--- src/rtl/ssd_scan_mux.sv ---
// Multiplexed seven-segment scanner: one digit per DIV-clock slot, a blanked
// dead band at each slot start, and a 15-step PWM for brightness.
module ssd_scan_mux #(
    parameter int N_DIGITS = 4,
    parameter int DIV      = 125000,
    parameter int DEAD     = 64
) (
    input  logic                  clk125MHz,
    input  logic                  rst_n,
    input  logic [7*N_DIGITS-1:0] seg_in,
    input  logic [N_DIGITS-1:0]   dp_in,
    input  logic [N_DIGITS-1:0]   digit_en,
    input  logic [3:0]            bright,
    input  logic                  en,
    output logic [N_DIGITS-1:0]   an,
    output logic [6:0]            seg,
    output logic                  dp,
    output logic [2:0]            scan_idx,
    output logic                  frame_tick
);

    localparam int              SW        = $clog2(DIV);
    localparam logic [SW-1:0]   SLOT_LAST = SW'(DIV - 1);
    localparam logic [SW-1:0]   DEAD_END  = SW'(DEAD);
    localparam logic [2:0]      IDX_LAST  = 3'(N_DIGITS - 1);
    localparam logic [3:0]      PWM_LAST  = 4'd14;
    localparam logic [6:0]      SEG_BLANK = 7'h7F;

    logic [SW-1:0]       r_slot_cnt;
    logic [2:0]          r_idx;
    logic [3:0]          r_pwm_cnt;
    logic [6:0]          r_lat_seg;
    logic                r_lat_dp;
    logic                r_lat_en;
    logic [N_DIGITS-1:0] r_an;
    logic [6:0]          r_seg;
    logic                r_dp;
    logic                r_frame_tick;

    logic                w_slot_wrap;
    logic                w_idx_wrap;
    logic                w_on;
    logic [6:0]          w_seg_slice [N_DIGITS];
    logic [N_DIGITS-1:0] w_an_on;
    logic [6:0]          w_sel_seg;
    logic                w_sel_dp;
    logic                w_sel_en;

    assign w_slot_wrap = (r_slot_cnt == SLOT_LAST);
    assign w_idx_wrap  = (r_idx == IDX_LAST);

    // Per-digit segment slices and the one-hot-low anode pattern for r_idx.
    generate
        for (genvar gi = 0; gi < N_DIGITS; gi++) begin : g_digit
            assign w_seg_slice[gi] = seg_in[7*gi +: 7];
            assign w_an_on[gi]     = (r_idx != 3'(gi));
        end
    endgenerate

    always_comb begin
        w_sel_seg = SEG_BLANK;
        w_sel_dp  = 1'b0;
        w_sel_en  = 1'b0;
        for (int i = 0; i < N_DIGITS; i++) begin
            if (r_idx == 3'(i)) begin
                w_sel_seg = w_seg_slice[i];
                w_sel_dp  = dp_in[i];
                w_sel_en  = digit_en[i];
            end
        end
    end

    // The dead band keeps the anodes off while the latched data and index settle.
    assign w_on = en && r_lat_en && (r_slot_cnt >= DEAD_END) && (r_pwm_cnt < bright);

    always_ff @(posedge clk125MHz or negedge rst_n) begin
        if (!rst_n) begin
            r_slot_cnt   <= '0;
            r_idx        <= 3'd0;
            r_pwm_cnt    <= 4'd0;
            r_frame_tick <= 1'b0;
        end else begin
            r_slot_cnt   <= w_slot_wrap ? '0 : r_slot_cnt + 1'b1;
            r_pwm_cnt    <= (r_pwm_cnt == PWM_LAST) ? 4'd0 : r_pwm_cnt + 4'd1;
            r_frame_tick <= w_slot_wrap && w_idx_wrap;
            if (w_slot_wrap) begin
                r_idx <= w_idx_wrap ? 3'd0 : r_idx + 3'd1;
            end
        end
    end

    // Digit data is captured once per slot so mid-slot input changes cannot tear.
    always_ff @(posedge clk125MHz or negedge rst_n) begin
        if (!rst_n) begin
            r_lat_seg <= SEG_BLANK;
            r_lat_dp  <= 1'b0;
            r_lat_en  <= 1'b0;
        end else if (r_slot_cnt == '0) begin
            r_lat_seg <= w_sel_seg;
            r_lat_dp  <= w_sel_dp;
            r_lat_en  <= w_sel_en;
        end
    end

    always_ff @(posedge clk125MHz or negedge rst_n) begin
        if (!rst_n) begin
            r_an  <= '1;
            r_seg <= SEG_BLANK;
            r_dp  <= 1'b1;
        end else if (w_on) begin
            r_an  <= w_an_on;
            r_seg <= r_lat_seg;
            r_dp  <= ~r_lat_dp;
        end else begin
            r_an  <= '1;
            r_seg <= SEG_BLANK;
            r_dp  <= 1'b1;
        end
    end

    assign an         = r_an;
    assign seg        = r_seg;
    assign dp         = r_dp;
    assign scan_idx   = r_idx;
    assign frame_tick = r_frame_tick;

endmodule
--- config.mk ---
export PLATFORM = asap7
export DESIGN_NAME = ssd_scan_mux
export DESIGN_NICKNAME = d
export VERILOG_FILES = /design/src/rtl/ssd_scan_mux.sv
export SDC_FILE = /design/constraint.sdc
export NUM_CORES = 1
export LEC_CHECK = 0
export BUFFER_PORTS_ARGS = -buffer_cell BUFx3_ASAP7_75t_R
export CAP_MARGIN = 30
export CORE_UTILIZATION = 60
export CORNER = TC
export DETAILED_ROUTE_END_ITERATION = 12
export PLACE_DENSITY = 0.87
export SLEW_MARGIN = 20
export SYNTH_ARGS = -nofsm -noshare
export SYNTH_HDL_FRONTEND = slang
export SYNTH_SLANG_ARGS = --single-unit
--- constraint.sdc ---
# times in ps, capacitances in fF
create_clock -name clk125MHz -period 482 [get_ports clk125MHz]
set_input_delay 144.6 -clock clk125MHz [delete_from_list [all_inputs] [get_ports clk125MHz]]
set_output_delay 144.6 -clock clk125MHz [all_outputs]
set_load 5 [all_outputs]
--- asap7_excerpts/config.mk ---
# Some lines of asap7/config.mk
# The design's config.mk overrides what is set with ?=.
export DONT_USE_CELLS          = *x1p*_ASAP7* *xp*_ASAP7*
export DONT_USE_CELLS          += SDF* ICG*
export IO_PLACER_H             ?= M4
export IO_PLACER_V             ?= M5
export MIN_ROUTING_LAYER       ?= M2
export MIN_CLK_ROUTING_LAYER   ?= M4
export MAX_ROUTING_LAYER       ?= M7
--- asap7_excerpts/tech.lef ---
# Some lines of asap7/lef/asap7_tech_1x_201209.lef
LAYER M2
  TYPE ROUTING ;
  DIRECTION HORIZONTAL ;
  WIDTH 0.018 ;
  PITCH 0.045 0.036 ;
END M2
LAYER M3
  TYPE ROUTING ;
  DIRECTION VERTICAL ;
  PITCH 0.036 ;
  WIDTH 0.018 ;
END M3
LAYER M4
  TYPE ROUTING ;
  DIRECTION HORIZONTAL ;
  PITCH 0.048 ;
  WIDTH 0.024 ;
END M4
LAYER M5
  TYPE ROUTING ;
  DIRECTION VERTICAL ;
  PITCH 0.048 ;
  WIDTH 0.024 ;
END M5
LAYER M6
  TYPE ROUTING ;
  DIRECTION HORIZONTAL ;
  PITCH 0.064 ;
  WIDTH 0.032 ;
END M6
LAYER M7
  TYPE ROUTING ;
  DIRECTION VERTICAL ;
  PITCH 0.064 ;
  WIDTH 0.032 ;
  TYPE ROUTING ;
  DIRECTION VERTICAL ;
END M7
# Some lines of asap7/lef/asap7sc7p5t_28_R_1x_220121a.lef
SITE asap7sc7p5t
  CLASS CORE ;
  SIZE 0.054 BY 0.270 ;
END asap7sc7p5t
--- asap7_excerpts/setRC.tcl ---
# Some lines of asap7/setRC.tcl
# Resistance in kohm and capacitance in fF, per um of wire. Final timing uses extracted values instead.
set_layer_rc -layer M2 -resistance 4.62311E-02 -capacitance 1.84542E-01
set_layer_rc -layer M3 -resistance 3.63251E-02 -capacitance 1.53955E-01
set_layer_rc -layer M4 -resistance 2.03083E-02 -capacitance 1.89434E-01
set_layer_rc -layer M5 -resistance 1.93005E-02 -capacitance 1.71593E-01
set_layer_rc -layer M6 -resistance 1.18619E-02 -capacitance 1.76146E-01
set_layer_rc -layer M7 -resistance 1.25311E-02 -capacitance 1.47030E-01
set_wire_rc -signal -resistance 3.23151E-02 -capacitance 1.73323E-01
set_wire_rc -clock -resistance 5.13971E-02 -capacitance 1.44549E-01
--- asap7_excerpts/cells.lib ---
/* An excerpt, not the whole library; the values are those that the flow read. It holds, for a
   selection of cell families, the type with the most total area after synthesis of the first run.
   It also covers part of the worst setup path after synthesis of the first run. Some of that path's
   arcs have their delay table, with only the index points near the path's slews and loads. Where
   several tables fit an arc's edges, the slowest sets its delay; tables that set no delay on this
   path are left out. All files have the units and conditions of the first. Everything else is left
   out. */
/* asap7/lib/NLDM/asap7sc7p5t_AO_RVT_TT_nldm_211120.lib.gz */
library (asap7sc7p5t_AO_RVT_TT_nldm_211120) {
  delay_model : table_lookup;
  capacitive_load_unit (1,ff);
  leakage_power_unit : "1pW";
  time_unit : "1ps";
  voltage_unit : "1V";
  input_threshold_pct_fall : 50;
  input_threshold_pct_rise : 50;
  nom_temperature : 25;
  nom_voltage : 0.7;
  output_threshold_pct_fall : 50;
  output_threshold_pct_rise : 50;
  slew_lower_threshold_pct_fall : 10;
  slew_lower_threshold_pct_rise : 10;
  slew_upper_threshold_pct_fall : 90;
  slew_upper_threshold_pct_rise : 90;
  operating_conditions (PVT_0P7V_25C) {
    process : 1;
    temperature : 25;
    voltage : 0.7;
  }
  lu_table_template (delay_template_7x7_x1) {
    variable_1 : input_net_transition;
    variable_2 : total_output_net_capacitance;
  }
  cell (AO21x1_ASAP7_75t_R) {
    area : 0.08748;
    leakage_power () {
      value : 121.333;
    }
    pin (Y) {
      direction : output;
      function : "(A1 * A2) + (B)";
      max_capacitance : 46.08;
    }
    pin (A1) {
      direction : input;
      capacitance : 0.556025;
    }
    pin (A2) {
      direction : input;
      capacitance : 0.57002;
    }
    pin (B) {
      direction : input;
      capacitance : 0.570737;
    }
  }
  cell (AOI211x1_ASAP7_75t_R) {
    area : 0.17496;
    pin (Y) {
      direction : output;
      function : "(!A1 * !B * !C) + (!A2 * !B * !C)";
      max_capacitance : 46.08;
      timing () {
        related_pin : "A2";
        timing_sense : negative_unate;
        timing_type : combinational;
        cell_fall (delay_template_7x7_x1) {
          index_1 ("20, 40");
          index_2 ("5.76, 11.52, 23.04");
          values ( \
            "48.5665, 81.4881, 146.805", \
            "55.4117, 88.0605, 153.301" \
          );
        }
      }
    }
    pin (A1) {
      direction : input;
      capacitance : 0.821352;
    }
    pin (A2) {
      direction : input;
      capacitance : 0.905058;
    }
    pin (B) {
      direction : input;
      capacitance : 0.880672;
    }
    pin (C) {
      direction : input;
      capacitance : 0.96419;
    }
  }
  cell (AOI21x1_ASAP7_75t_R) {
    area : 0.11664;
    pin (Y) {
      direction : output;
      function : "(!A1 * !B) + (!A2 * !B)";
      max_capacitance : 23.04;
      timing () {
        related_pin : "B";
        timing_sense : negative_unate;
        timing_type : combinational;
        when : "(A1 * !A2)";
        cell_rise (delay_template_7x7_x1) {
          index_1 ("10, 20");
          index_2 ("0.36, 0.72, 1.44");
          values ( \
            "10.3047, 11.7541, 14.7002", \
            "13.0771, 14.8806, 17.9231" \
          );
        }
      }
    }
    pin (A1) {
      direction : input;
      capacitance : 1.11252;
    }
    pin (A2) {
      direction : input;
      capacitance : 0.963289;
    }
    pin (B) {
      direction : input;
      capacitance : 1.13437;
    }
  }
}
/* asap7/lib/NLDM/asap7sc7p5t_INVBUF_RVT_TT_nldm_220122.lib.gz */
library (asap7sc7p5t_INVBUF_RVT_TT_nldm_211120) {
  cell (INVx1_ASAP7_75t_R) {
    area : 0.04374;
    leakage_power () {
      value : 51.1588;
    }
    pin (Y) {
      direction : output;
      function : "!A";
      max_capacitance : 46.08;
    }
    pin (A) {
      direction : input;
      capacitance : 0.619928;
    }
  }
}
/* asap7/lib/NLDM/asap7sc7p5t_OA_RVT_TT_nldm_211120.lib.gz */
library (asap7sc7p5t_OA_RVT_TT_nldm_211120) {
  lu_table_template (delay_template_7x7_x1) {
    variable_1 : input_net_transition;
    variable_2 : total_output_net_capacitance;
  }
  cell (OA211x2_ASAP7_75t_R) {
    area : 0.11664;
    pin (Y) {
      direction : output;
      function : "(A1 * B * C) + (A2 * B * C)";
      max_capacitance : 92.16;
      timing () {
        related_pin : "B";
        timing_sense : positive_unate;
        timing_type : combinational;
        when : "(A1 * A2 * C)";
        cell_fall (delay_template_7x7_x1) {
          index_1 ("5, 10, 20");
          index_2 ("1.44, 2.88");
          values ( \
            "35.09, 39.0991", \
            "36.8354, 40.8781", \
            "40.1358, 44.159" \
          );
        }
      }
    }
    pin (A1) {
      direction : input;
      capacitance : 0.488092;
    }
    pin (A2) {
      direction : input;
      capacitance : 0.516908;
    }
    pin (B) {
      direction : input;
      capacitance : 0.393812;
    }
    pin (C) {
      direction : input;
      capacitance : 0.404454;
    }
  }
}
/* asap7/lib/NLDM/asap7sc7p5t_SEQ_RVT_TT_nldm_220123.lib */
library (asap7sc7p5t_SEQ_RVT_TT_nldm_220123) {
  cell (DFFASRHQNx1_ASAP7_75t_R) {
    area : 0.37908;
    leakage_power () {
      value : 288.555;
    }
    pin (QN) {
      direction : output;
      function : "IQN";
      max_capacitance : 46.08;
    }
    pin (CLK) {
      direction : input;
      capacitance : 0.462899;
    }
    pin (D) {
      direction : input;
      capacitance : 0.561679;
    }
    pin (RESETN) {
      direction : input;
      capacitance : 0.73979;
    }
    pin (SETN) {
      direction : input;
      capacitance : 1.07945;
    }
    ff (IQN,IQNN) {
      clear : "!SETN";
      clocked_on : "CLK";
      next_state : "!D";
      preset : "!RESETN";
    }
  }
}
/* asap7/lib/NLDM/asap7sc7p5t_SIMPLE_RVT_TT_nldm_211120.lib.gz */
library (asap7sc7p5t_SIMPLE_RVT_TT_nldm_211120) {
  lu_table_template (delay_template_7x7_x1) {
    variable_1 : input_net_transition;
    variable_2 : total_output_net_capacitance;
  }
  cell (AND2x2_ASAP7_75t_R) {
    area : 0.08748;
    leakage_power () {
      value : 149.786;
    }
    pin (Y) {
      direction : output;
      function : "(A * B)";
      max_capacitance : 92.16;
    }
    pin (A) {
      direction : input;
      capacitance : 0.483326;
    }
    pin (B) {
      direction : input;
      capacitance : 0.526322;
    }
  }
  cell (NAND2x1_ASAP7_75t_R) {
    area : 0.08748;
    leakage_power () {
      value : 91.2355;
    }
    pin (Y) {
      direction : output;
      function : "(!A) + (!B)";
      max_capacitance : 46.08;
      timing () {
        related_pin : "B";
        timing_sense : negative_unate;
        timing_type : combinational;
        cell_rise (delay_template_7x7_x1) {
          index_1 ("80, 160");
          index_2 ("0.72, 1.44");
          values ( \
            "24.1527, 30.6965", \
            "33.4962, 42.2914" \
          );
        }
      }
    }
    pin (A) {
      direction : input;
      capacitance : 0.990183;
    }
    pin (B) {
      direction : input;
      capacitance : 0.990331;
    }
  }
}
### Word level (Yosys, flattened, before mapping)

Cells that the tools add are included.

| storage, ports and cells | value |
|---|---|
| flip-flop bits (word level) | 46 |
| output and inout port bits | 16 |
| word-level logic and storage cells | 49 |

| cells by class | value |
|---|---|
| $add $sub $neg | 3 |
| $lt $le $gt $ge | 2 |
| equality and inequality tests | 8 |
| muxes and demuxes | 18 |
| bitwise gates (word level) | 1 |
| reductions and logical operators | 7 |

Operators by type and width:

| cell | number |
|---|---|
| 7-bit two-way mux | 5 |
| 17-bit by 1-bit adder with 17-bit output (second input constant) | 1 |
| 17-bit equality test (second input constant) | 1 |
| 17-bit by 7-bit >= comparator with 1-bit output (second input constant) | 1 |
| 17-bit zero test | 1 |
| 17-bit two-way mux | 1 |
| 1-bit two-way mux | 9 |
| 4-bit two-way mux | 2 |
| 3-bit by 2-bit equality test with 1-bit output (second input constant) | 2 |
| 3-bit by 2-bit != test with 1-bit output (second input constant) | 2 |
| 4-bit by 1-bit adder with 4-bit output (second input constant) | 1 |
| 4-bit equality test (second input constant) | 1 |
| 1-bit logical AND | 4 |
| 4-bit less-than comparator | 1 |
| 3-bit by 1-bit adder with 3-bit output (second input constant) | 1 |
| 3-bit by 1-bit equality test with 1-bit output (second input constant) | 1 |
| 3-bit zero test | 1 |
| 3-bit two-way mux | 1 |
| 3-bit by 1-bit != test with 1-bit output (second input constant) | 1 |
| 3-bit nonzero test | 1 |
| 1-bit inverter | 1 |

### Logic depth before layout (Yosys ltp)

Gate-level depths: netlist of the first run.

| depth | value |
|---|---|
| word-level depth | 5 |
| gate-level depth with buffers | 6 |
| gate-level depth less buffers | 4 |

### Worst setup path before layout of the first run

Ideal clock, no wire load.

| path | value |
|---|---|
| kind | input-to-reg |
| start point | in bright[2] |
| end point | reg r_dp, in the netlist dp |
| setup time | 26.0 ps |
| arrival time | 280.0 ps |
| setup slack | 176.0 ps |
| stages on the path | 4 |
| buffers on the path | 0 |
| cells stage by stage | OA211x2 AOI21x1 AOI211x1 NAND2x1 |

| between the ends | value |
|---|---|
| cells in the longest elaborated chain, start to end | 3 |

RTL lines:

| item | line | source |
|---|---|---|
| start: declaration | 13 | `input logic [3:0] bright,` |
| 4-bit less-than comparator | 74 | `assign w_on = en && r_lat_en && (r_slot_cnt >= DEAD_END) && (r_pwm_cnt < bright);` |
| 1-bit logical AND | 74 |  |
| 1-bit two-way mux | 110 | `end else if (w_on) begin` |
| end signal: assignment | 113 | `r_dp <= ~r_lat_dp;` |
| end: declaration | 37 | `logic r_dp;` |

Every way passes these cells.
A chain may end at the register's enable or synchronous reset.

### Worst setup path after layout of the first run

| path | value |
|---|---|
| start point | reg r_idx[1], in the netlist scan_idx[1] |
| end point | out scan_idx[1] |

RTL lines:

| item | line | source |
|---|---|---|
| start: declaration | 30 | `logic [2:0] r_idx;` |
| start signal: assignment | 87 | `r_idx <= w_idx_wrap ? 3'd0 : r_idx + 3'd1;` |
| end: declaration | 18 | `output logic [2:0] scan_idx,` |

No word-level cell between the ends.

### The excerpt's cells in the synthesized netlist of the first run

Instances and area:

| cell type | number | area of all instances (µm²) |
|---|---|---|
| DFFASRHQNx1 | 46 | 17.438 |
| AND2x2 | 22 | 1.925 |
| AO21x1 | 19 | 1.662 |
| INVx1 | 35 | 1.531 |
| NAND2x1 | 16 | 1.400 |
| AOI21x1 | 5 | 0.583 |
| AOI211x1 | 2 | 0.350 |
| OA211x2 | 2 | 0.233 |
| types not in the excerpt (28) | 107 | 12.364 |
| total | 254 | 37.485 |

### Slew, load and delay along the worst setup path after synthesis of the first run

Ideal clock, no wire load.

| start of the path | value |
|---|---|
| kind | input-to-reg |
| arrival at the input port | 144.6 ps |

Arcs:

| cell type | timing arc | edge in and out | slew at the input (ps) | fanout | output load (fF) | arc delay (ps) |
|---|---|---|---|---|---|---|
| OA211x2 | B -> Y | fall -> fall | 0.0 | 1 | 1.13 | 32.5 |
| AOI21x1 | B -> Y | fall -> rise | 14.5 | 2 | 1.42 | 16.1 |
| AOI211x1 | A2 -> Y | rise -> fall | 20.5 | 8 | 7.92 | 61.1 |
| NAND2x1 | B -> Y | fall -> rise | 107.6 | 1 | 0.56 | 25.8 |

| end of the path | value |
|---|---|
| arrival time | 280.0 ps |
| required time | 456.0 ps |
| setup slack | 176.0 ps |

==> results of run 1 <==
placed cells by master (no fill, tap or decap), types with 6 or more instances in the layout:
master	netlist	layout
BUFx3	3	59
DFFASRHQNx1	46	46
TIEHIx1	1	46
INVx1	35	35
AND2x2	22	22
AO21x1	19	19
NAND2x1	16	16
AND3x1	11	11
OA21x2	11	11
AND4x1	9	9
OR4x1	8	8
XOR2x2	7	7
NOR2x1	6	6
OAI21x1	6	6
Yosys cell counts, types with 3 or more instances:
| library cell | number |
|---|---|
| AND2x2 | 22 |
| OR3x1 | 5 |
| NOR2x1 | 6 |
| OA21x2 | 11 |
| XOR2x2 | 7 |
| AOI21x1 | 5 |
| DFFASRHQNx1 | 46 |
| BUFx2 | 7 |
| BUFx3 | 3 |
| NAND2x1 | 16 |
| OAI21x1 | 6 |
| NOR3x1 | 4 |
| AND3x1 | 11 |
| OR4x1 | 8 |
| OR2x2 | 5 |
| OA222x2 | 4 |
| AND4x1 | 9 |
| OA33x2 | 3 |
| AO21x1 | 19 |
| INVx1 | 35 |
per-layer routing:
| metal | GRT usage (%) | share of wire, % | vias to the layer above |
|---|---|---|---|
| M1 | - | - | 1029 |
| M2 | 21.6 | 33 | 1421 |
| M3 | 20.6 | 52 | 190 |
| M4 | 2.81 | 11 | 36 |
| M5 | 2.97 | 4.3 | 0 |
| M6 | 0 | 0 | 0 |
| M7 | 0 | 0 | - |
cell type report:
cell class              count  area, um2
multi-input cells         161       17.6
clock buffers               6      0.539
flip-flops and latches     46       17.4
clock inverters             2      0.146
fillers                   317       13.2
inverters                  35       1.53
well taps                  56       1.63
repair buffers             59       5.16
tie cells                  46       2.01
worst register-to-register path: cells and delay by family (launching register included):
kind,cells,stage delay (ps)
flops,1,93
simple gates,3,151
compound gates,1,57
worst paths after layout:
| path | startpoint | to | cells past startpoint |
|---|---|---|---|
| worst max register to register | r_slot_cnt[7] | seg[5] | 4 |
| worst max-delay path | scan_idx[1] | scan_idx[1] | 2 |
| worst min-delay path | r_lat_seg[5] | seg[5] | 1 |
| min in group asynchronous | rst_n | r_slot_cnt[10] | 1 |
| max in group asynchronous | rst_n | an[3] | 1 |
| worst min register to register | r_lat_seg[5] | seg[5] | 1 |
stage by stage:
step / setup slack (ps) / power (W) / instance area [um2] / hold slack [ps]
global placement: 140 / 0.000105 / 45.3 / 54.3
CTS: 71.1 / 0.000158 / 46.0 / 50.3
floorplan: 176 / 0.0000938 / 39.5 / 53.9
global route: 62.0 / 0.000163 / 46.0 / 52.5
finish: 70.5 / 0.000158 / 46.0 / 50.2
detailed placement: 134 / 0.000105 / 45.3 / 55.5
power by group:
group	internal (W)	switching [W]	leakage [nW]
combinational	0.0000126	0.00000986	26.6
sequential	0.0000792	0.000000723	7.93
clock	0.0000193	0.0000365	0.733
cell families after synthesis:
| family | share of synthesized area (%) |
|---|---|
| and+or+nand+nor | 23.6 |
| other | 0.117 |
| DFF | 46.5 |
| adders and majority gates | 0.350 |
| xor gates and xnor gates | 3.85 |
| AOI/OAI and AO/OA | 19.0 |
| buffers and inverters | 6.53 |
sequential cells by signal, indices dropped and copies added (netlist names), 3 cells and up:
name / flops
an: 4
r_pwm_cnt: 4
seg: 7
r_slot_cnt: 17
r_lat_seg: 7
scan_idx: 3
==> results.md, run 1 <==
- Status: finished clean
- Synth async-reset ratio: 100%
- Crit path max-delay family: buffers and inverters
- Post-cts repair resize count: 0
- Detailed Place HPWL: ~600 um
- CORE AREA: 59.2 um2
- Net count reported at finish: 397
- Ports: 59
- CTS tree: done
- Tmin final: 412 ps
- Post-route insts no fill: roughly 410
- Detailed Route WL: 759 um
- Wire length on M3: 392 um
- Worst endpoint required time: 337 ps
- Unrepaired setup endpoints after global routing: false
- Placed Instances: roughly 400
- Vias in the first global route: 2477
- Sequential element share of the synthesized area: 46.5%
- Crit path max-delay cell type: DFFASRHQNx1
- Max VDD drop: roughly 1.1 mV
- Yosys top cell by area: DFFASRHQNx1
- F_max: 2430 MHz
- First-pass GRT wire length: 1.24 mm
- TritonCTS Buffers: 5
- DRC violations left: 0
- Hold WC Path Type: register to register
- Worst Clk Skew: just over 6 ps
- Clock Tree Buf Depth: 2
- Largest net degree at the start of global routing: 47
- Final Hold Viols: 0
- Drt via density: 6.51
- Number of synthesized register bits: 46
- Leakage: 35.2 nW
- Synthesized cell area: 37.5 um2
- Number of DRC markers in iteration 0: 79
- Crit path DAT: 267 ps
- Final Setup Violations: 0
- Die area: approximately 98 um2
- Synth warnings: 1
- Crit. End Element: primary output
- Power Density: approximately 3400 mW/mm2
- Post-CTS setup repair buffer count: 0
- Root buf cell: BUFx2
- # Max-Cap Violations: 0
- FP Rows: 28
- Setup TNS Final: 0 ps
- Clock latency on the worst-skew pair: 56 ps
- Die X: 9.90 um
- CP max FO: 13
- Internal reg-to-reg setup slack: 161 ps
- Ant diodes: 0
- CP peak stage delay: 104 ps
- Startpoint types: register
- Dominant cells by area after synthesis: DFFASRHQNx1 47%, AND2x2 5.1%, AO21x1 4.4%, INVx1 4.1%, NAND2x1 3.7%
- Max-slew violations: 0
- # clock sinks: 46
- Library cells used by synthesis: 36
- Synth Instances: 254
- Top cell type's share of synthesized area: 46.5%
- Crit Path Class: register to primary output
- Initial Util: 63.3%
- P&R area growth vs syn: 22.8%
- Buf+Inv Stages, Crit Path: 2
- Final antenna-violating net count: 0
- Worst-path clk slew: 41 ps
- Share of cells above drive strength 1: 36.6%
- Crit path cell chain: INVx1, BUFx3
- Ys flop type: DFFASRHQNx1
- TritonRoute pass-1 iters: 3
- GR Util All Layers: approximately a tenth
- Die Ht: 9.90 um
- M2 WL: 251 um
- Final core occ: 77.7%
- Slew Limit Headroom: about 50%
- Final period utilization: 85.4%
- Wirelength per Cell: 1.85 um
- Synth Area per Inst: 0.148 um2
- Hold-fix buffers, CTS: 0
- PortBufs: 58
- M4 wire length: 82 um
- H-tree Lvls: 2
- Global route total overflow: 0
- Worst-Margin Slew: 163 ps
- RD Place Congestion: 0.561
- Via Count: 2676
Note: power is estimated with default switching activity, not from simulation.
==> run 2: changes to the inputs <==
--- a/config.mk
+++ b/config.mk
@@ -7,10 +7,13 @@
 export LEC_CHECK = 0
 export BUFFER_PORTS_ARGS = -buffer_cell BUFx3_ASAP7_75t_R
 export CAP_MARGIN = 30
-export CORE_UTILIZATION = 60
+export CELL_PAD_IN_SITES_DETAIL_PLACEMENT = 1
+export CELL_PAD_IN_SITES_GLOBAL_PLACEMENT = 2
+export CORE_MARGIN = 1.5
+export CORE_UTILIZATION = 40
 export CORNER = TC
 export DETAILED_ROUTE_END_ITERATION = 12
-export PLACE_DENSITY = 0.87
+export PLACE_DENSITY_LB_ADDON = 0.1
 export SLEW_MARGIN = 20
 export SYNTH_ARGS = -nofsm -noshare
 export SYNTH_HDL_FRONTEND = slang
==> constraint.sdc (replaced) <==
# times in ps, capacitances in fF
create_clock -name clk125MHz -period 482 [get_ports clk125MHz]
set_input_delay 144.6 -clock clk125MHz [delete_from_list [all_inputs] [get_ports clk125MHz]]
set_output_delay 144.6 -clock clk125MHz [all_outputs]
set_load 10 [all_outputs]
==> run 2 against run 1 <==
Clock-buffer cell count is 1 higher; sequential share of layout area down 0.19 points; worst setup slack lost 4.9 ps; clock skew up 1.0 ps; routed wire length increased by 8.2%; register-to-register slack lost 4 ps; worst hold slack got worse by 0.72 ps; die area is 64% higher; sequential cell count is the same; largest power group unchanged.
==> results.md, run 2 (synthesized netlist as in run 1, its figures left out) <==
- Status: finished clean
- Detailed Route WL: 821 um
- Routing usage on M2: between 10% and 20%
- Register area: between 15 and 20 um2
- Unrepaired setup endpoints after global routing: false
- CTS tree: done
- PortBufs: 58
- H-tree Lvls: 2
- Vias in the first global route: 2674
- Net count reported at finish: 397
- Post-layout power: 0.000152 W
- Startpoint types: register
- Clock latency on the worst-skew pair: 56 ps
- Area after DPL: about 46 um2
- RR Endpoint: dp
- Most frequent cells in the layout: 59 x BUFx3, 46 x DFFASRHQNx1, 46 x TIEHIx1
- Final Hold Viols: 0
- Worst Clk Skew: 7.13 ps
- Worst-path clk slew: 40 ps
- Ant diodes: 0
- First-pass GRT wire length: 1.33 mm
- Die X: 12.7 um
- Number of fill cells: around 630
- Reg power frac: 52.6%
- Die Ht: approximately 13 um
- GR Layer Usage M3: approximately an eighth
- Worst endpoint required time: 337 ps
- # Max-Cap Violations: 0
- Wirelength per Cell: 1.94 um
- Tmin final: 416 ps
- Post-cts repair resize count: 0
- Hold Path End: seg[2]
- Slew Limit Headroom: 45.8%
- DRC violations left: 0
- Internal reg-to-reg setup slack: between 150 and 200 ps
- Worst r2r src: r_slot_cnt[7]
- Multi-input gate area: approximately 18 um2
- Max VDD drop: 1.16 mV
- Hold-fix buffers, CTS: 0
- Largest reg by FF count: r_slot_cnt
- Clk pwr share: 32.6%
- GRT M4 Usage: between 1.5 and 2%
- Power Density: 3290 mW/mm2
- Final period utilization: between 80% and 90%
- CORE AREA: 91.3 um2
- Combinational Power Share: 14.8%
- Number of DRC markers in iteration 0: 86
- Setup TNS Final: 0 ps
- Detailed Place HPWL: 633 um
- Commonest non-fill, non-tap cell in the layout: BUFx3
- CP max FO: 13
- Crit path DAT: 272 ps
- Clock Tree Buf Depth: 2
- F_max: 2400 MHz
- Drt via density: 6.36
- Crit. End Element: primary output
- Fin Hold WS: 49.5 ps
- TritonRoute pass-1 iters: 2
- Global route total overflow: 0
- Largest net degree at the start of global routing: between 40 and 50
- RD Place Congestion: slightly above 0.5
- Crit Path Class: register to primary output
- Switch share: 29.9%
- Post-CTS setup repair buffer count: 0
- HP Start: r_lat_seg[2]
- Fin worst setup slack: approximately 66 ps
- Root buf cell: BUFx2
- TritonCTS Buffers: 5
- Internal Pwr Total: 0.000107 W
- Hold WC Path Type: register to register
- Die area: between 150 and 200 um2
- # clock sinks: 46
- FP Rows: 35
- GR Util All Layers: under 10%
- Worst-Margin Slew: 173 ps
- Final antenna-violating net count: 0
- GRT Max-Usage Layer: M2
- Max-slew violations: 0
- Max FFs per register: 17
- Final Setup Violations: 0
- Finished layout cell area: 46.2 um2
- Via Count: 2697
- R2R depth: 4
- Share of cells above drive strength 1: 36.4%
- Dpl ws: 130 ps
- Initial Util: 41.0%
- Ports: 59
- P&R area growth vs syn: 23.4%
- P_sw: 0.0000455 W
- Min-Delay Path Depth: 1
- Leakage: 35.0 nW
==> run 2: how the worst max path moves through the flow <==
stage	startpoint	to	slack, ps	cells past startpoint
detailed placement	bright[2]	dp	130	5
CTS	scan_idx[1]	scan_idx[1]	62	2
global route	scan_idx[1]	scan_idx[1]	52	2
floorplan	bright[2]	dp	176	4
global placement	bright[2]	seg[5]	131	5
finish	scan_idx[1]	scan_idx[1]	66	2
==> run 2: area by class of cell <==
cell class              instances  share of cell area, %
clock buffers                   7                   1.10
inverters                      35                   3.31
multi-input cells             161                   38.0
flip-flops and latches         46                   37.7
well taps                      70                   4.41
tie cells                      46                   4.35
repair buffers                 59                   11.2
==> run 2: critical path: stages, from the launching register on <==
cell and delay, ps:
DFFASRHQNx1 104, INVx1 64, BUFx3 46
==> run 2: power by group through the flow <==
| stage | Combinational, W | Clock, W | Sequential [W] |
|---|---|---|---|
| 2_1_floorplan | 0.0000109 | 0 | 0.0000829 |
| 3_3_place_gp | 0.0000225 | 0 | 0.0000830 |
| 3_5_place_dp | 0.0000224 | 0 | 0.0000830 |
| 4_1_cts | 0.0000225 | 0.0000507 | 0.0000800 |
| 5_1_grt | 0.0000238 | 0.0000533 | 0.0000800 |
| 6_report | 0.0000225 | 0.0000496 | 0.0000800 |
==> run 2: metal layers <==
| metal | wire, um | share of wire (%) |
|---|---|---|
| M7 | 0 | 0 |
| M6 | 0 | 0 |
| M5 | 50 | 6.1 |
| M4 | 55 | 6.7 |
| M3 | 398 | 48 |
| M2 | 316 | 38 |
==> run 2: metrics by stage <==
step | cells | utilization (%)
after floorplan | 299 | -
after global placement | 417 | 50.1
after detailed placement | 417 | 50.1
after CTS | 424 | 50.6
after global routing | 424 | 50.6
final | 424 | 50.6
==> run 3: changes to the inputs <==
--- a/config.mk
+++ b/config.mk
@@ -13,6 +13,7 @@
 export CORE_UTILIZATION = 40
 export CORNER = TC
 export DETAILED_ROUTE_END_ITERATION = 12
+export HOLD_SLACK_MARGIN = 10.0
 export PLACE_DENSITY_LB_ADDON = 0.1
 export SLEW_MARGIN = 20
 export SYNTH_ARGS = -nofsm -noshare
==> constraint.sdc (replaced) <==
# times in ps, capacitances in fF
create_clock -name clk125MHz -period 482 [get_ports clk125MHz]
set_input_delay 72.3 -clock clk125MHz [delete_from_list [all_inputs] [get_ports clk125MHz]]
set_output_delay 72.3 -clock clk125MHz [all_outputs]
set_load 0.5 [all_outputs]
==> run 3 against run 2 <==
Maximum frequency up 17%; via count is the same; clock skew shrank 0.54 ps; utilization up 0.24 points; cell area rose by 0.47%; clock-buffer cell count increased by 1; largest power group unchanged.
==> results.md, run 3 (synthesized netlist as in run 1, its figures left out) <==
- Placed Instances: between 400 and 500
- Global route total overflow: 0
- Crit path DAT: 283 ps
- Max-slew violations: 0
- F_max: 2810 MHz
- Power Density: 3580 mW/mm2
- Post-CTS setup repair buffer count: 0
- CORE AREA: 91.3 um2
- Die area: 161 um2
- Final Setup Violations: 0
- RD Place Congestion: 0.514
- RR Endpoint: dp
- Crit path max-delay cell type: DFFASRHQNx1
- Final antenna-violating net count: 0
- Crit path max-delay family: flip-flops
- DRC violations left: 0
- Clock Tree Buf Depth: 2
- GR Layer Usage M3: around an eighth
- GRT M4 Usage: 1.81%
- Detailed Route WL: ~800 um
- Final period utilization: between 70% and 80%
- Leakage: 35.2 nW
- Largest net degree at the start of global routing: 47
- Max FFs per register: 17
- Root buf cell: BUFx2
- Post-layout power: between 0.00015 and 0.0002 W
- Crit path cell chain: INVx1, BUFx3
- # Max-Cap Violations: 0
- Hold WC Path Type: input pin to async pin
- Worst Clk Skew: 6.59 ps
- Drt via density: 6.36
- Worst r2r src: r_slot_cnt[7]
- Slew Limit Headroom: ~48%
- Post-cts repair resize count: 0
- Net count reported at finish: 396
- Routing usage on M2: 13.5%
- Post-route insts no fill: 424
- Finished layout cell area: roughly 46 um2
- Commonest non-fill, non-tap cell in the layout: BUFx3
- P&R area growth vs syn: 24.0%
- R2R depth: 4
- TritonRoute pass-1 iters: 2
- Die X: roughly 13 um
- Vias in the first global route: 2624
- Fin worst setup slack: 127 ps
- CP peak stage delay: 115 ps
- Number of DRC markers in iteration 0: 83
- GR Util All Layers: between 6 and 7%
- H-tree Lvls: 2
- Worst endpoint required time: 410 ps
- Dpl ws: approximately 170 ps
- Wire length on M3: 377 um
- Die Ht: 12.7 um
- M2 WL: 313 um
- Setup TNS Final: 0 ps
- Buf+Inv Stages, Crit Path: 2
- Worst-path clk slew: 43 ps
- PortBufs: 58
- Tmin final: 355 ps
- Area after DPL: 45.7 um2
- # clock sinks: between 40 and 50
- Register area: 17.4 um2
- Status: finished clean
- Multi-input gate area: 17.6 um2
- Ant diodes: 0
- Unrepaired setup endpoints after global routing: false
- Clock latency on the worst-skew pair: 56 ps
- Initial Util: 41.0%
- CTS tree: done
- Wirelength per Cell: 1.89 um
- M4 wire length: 53 um
- Internal reg-to-reg setup slack: 168 ps
- Max VDD drop: 1.24 mV
- TritonCTS Buffers: 5
- Hold-fix buffers, CTS: 0
- Share of cells above drive strength 1: 36.4%
- Startpoint types: register
- Ports: 59
- Final Hold Viols: 0
- Crit. End Element: primary output
- Detailed Place HPWL: 622 um
- FP Rows: 35
- Via Count: 2697
- CP startpoint: scan_idx[0]
- First-pass GRT wire length: 1.30 mm
- Largest reg by FF count: r_slot_cnt
- Crit Path Class: register to primary output
- Most frequent cells in the layout: 58 x BUFx3, 46 x DFFASRHQNx1, 46 x TIEHIx1
- CP max FO: 15
- GRT Max-Usage Layer: M2
- Worst-Margin Slew: 167 ps
- Number of fill cells: 624
## run 3: cell types whose count changed in the layout (fill, tap and decap cells not counted)
cell,change
BUFx3,-1
BUFx8,+1
BUFx2,-1
BUFx10,+1
## run 3: area by class of cell
type	count	area share, %
multi-input combinational	161	37.8
inverter	35	3.29
tap	70	4.39
tie	46	4.33
sequential	46	37.5
timing repair buffer	58	10.9
clock buffer	8	1.76
## run 3: per-stage QoR
step	util [%]	hold WS, ps
final	50.9	40.4
after global routing	50.9	40.3
after CTS	50.9	40.3
after detailed placement	50.0	55.3
after global placement	50.0	54.6
after floorplan	-	45.6
## run 3: worst max path at each step
stage / end / depth (start not counted)
final: scan_idx[0] / 2
after global routing: scan_idx[0] / 2
after CTS: scan_idx[0] / 2
after detailed placement: seg[3] / 4
after global placement: dp / 4
after floorplan: r_slot_cnt[10] / 4
## run 3: power by group
part	internal, W	switching [W]
logic	0.0000126	0.00000977
clock network	0.0000282	0.0000357
registers	0.0000792	0.000000741
total	0.000120	0.0000462
## run 3: metal layers
layer / part of all wire [%] / vias up
M7: 0 / -
M6: 0 / 0
M5: 7.0 / 0
M4: 6.6 / 46
M3: 47 / 116
M2: 39 / 1508
M1: - / 1027
## run 3: worst reg2reg max path, stage by stage, from the launching register on
cell	delay [ps]
DFFASRHQNx1	91
AND5x2	54
AND4x2	62
AOI211x1	57
NAND2x1	32
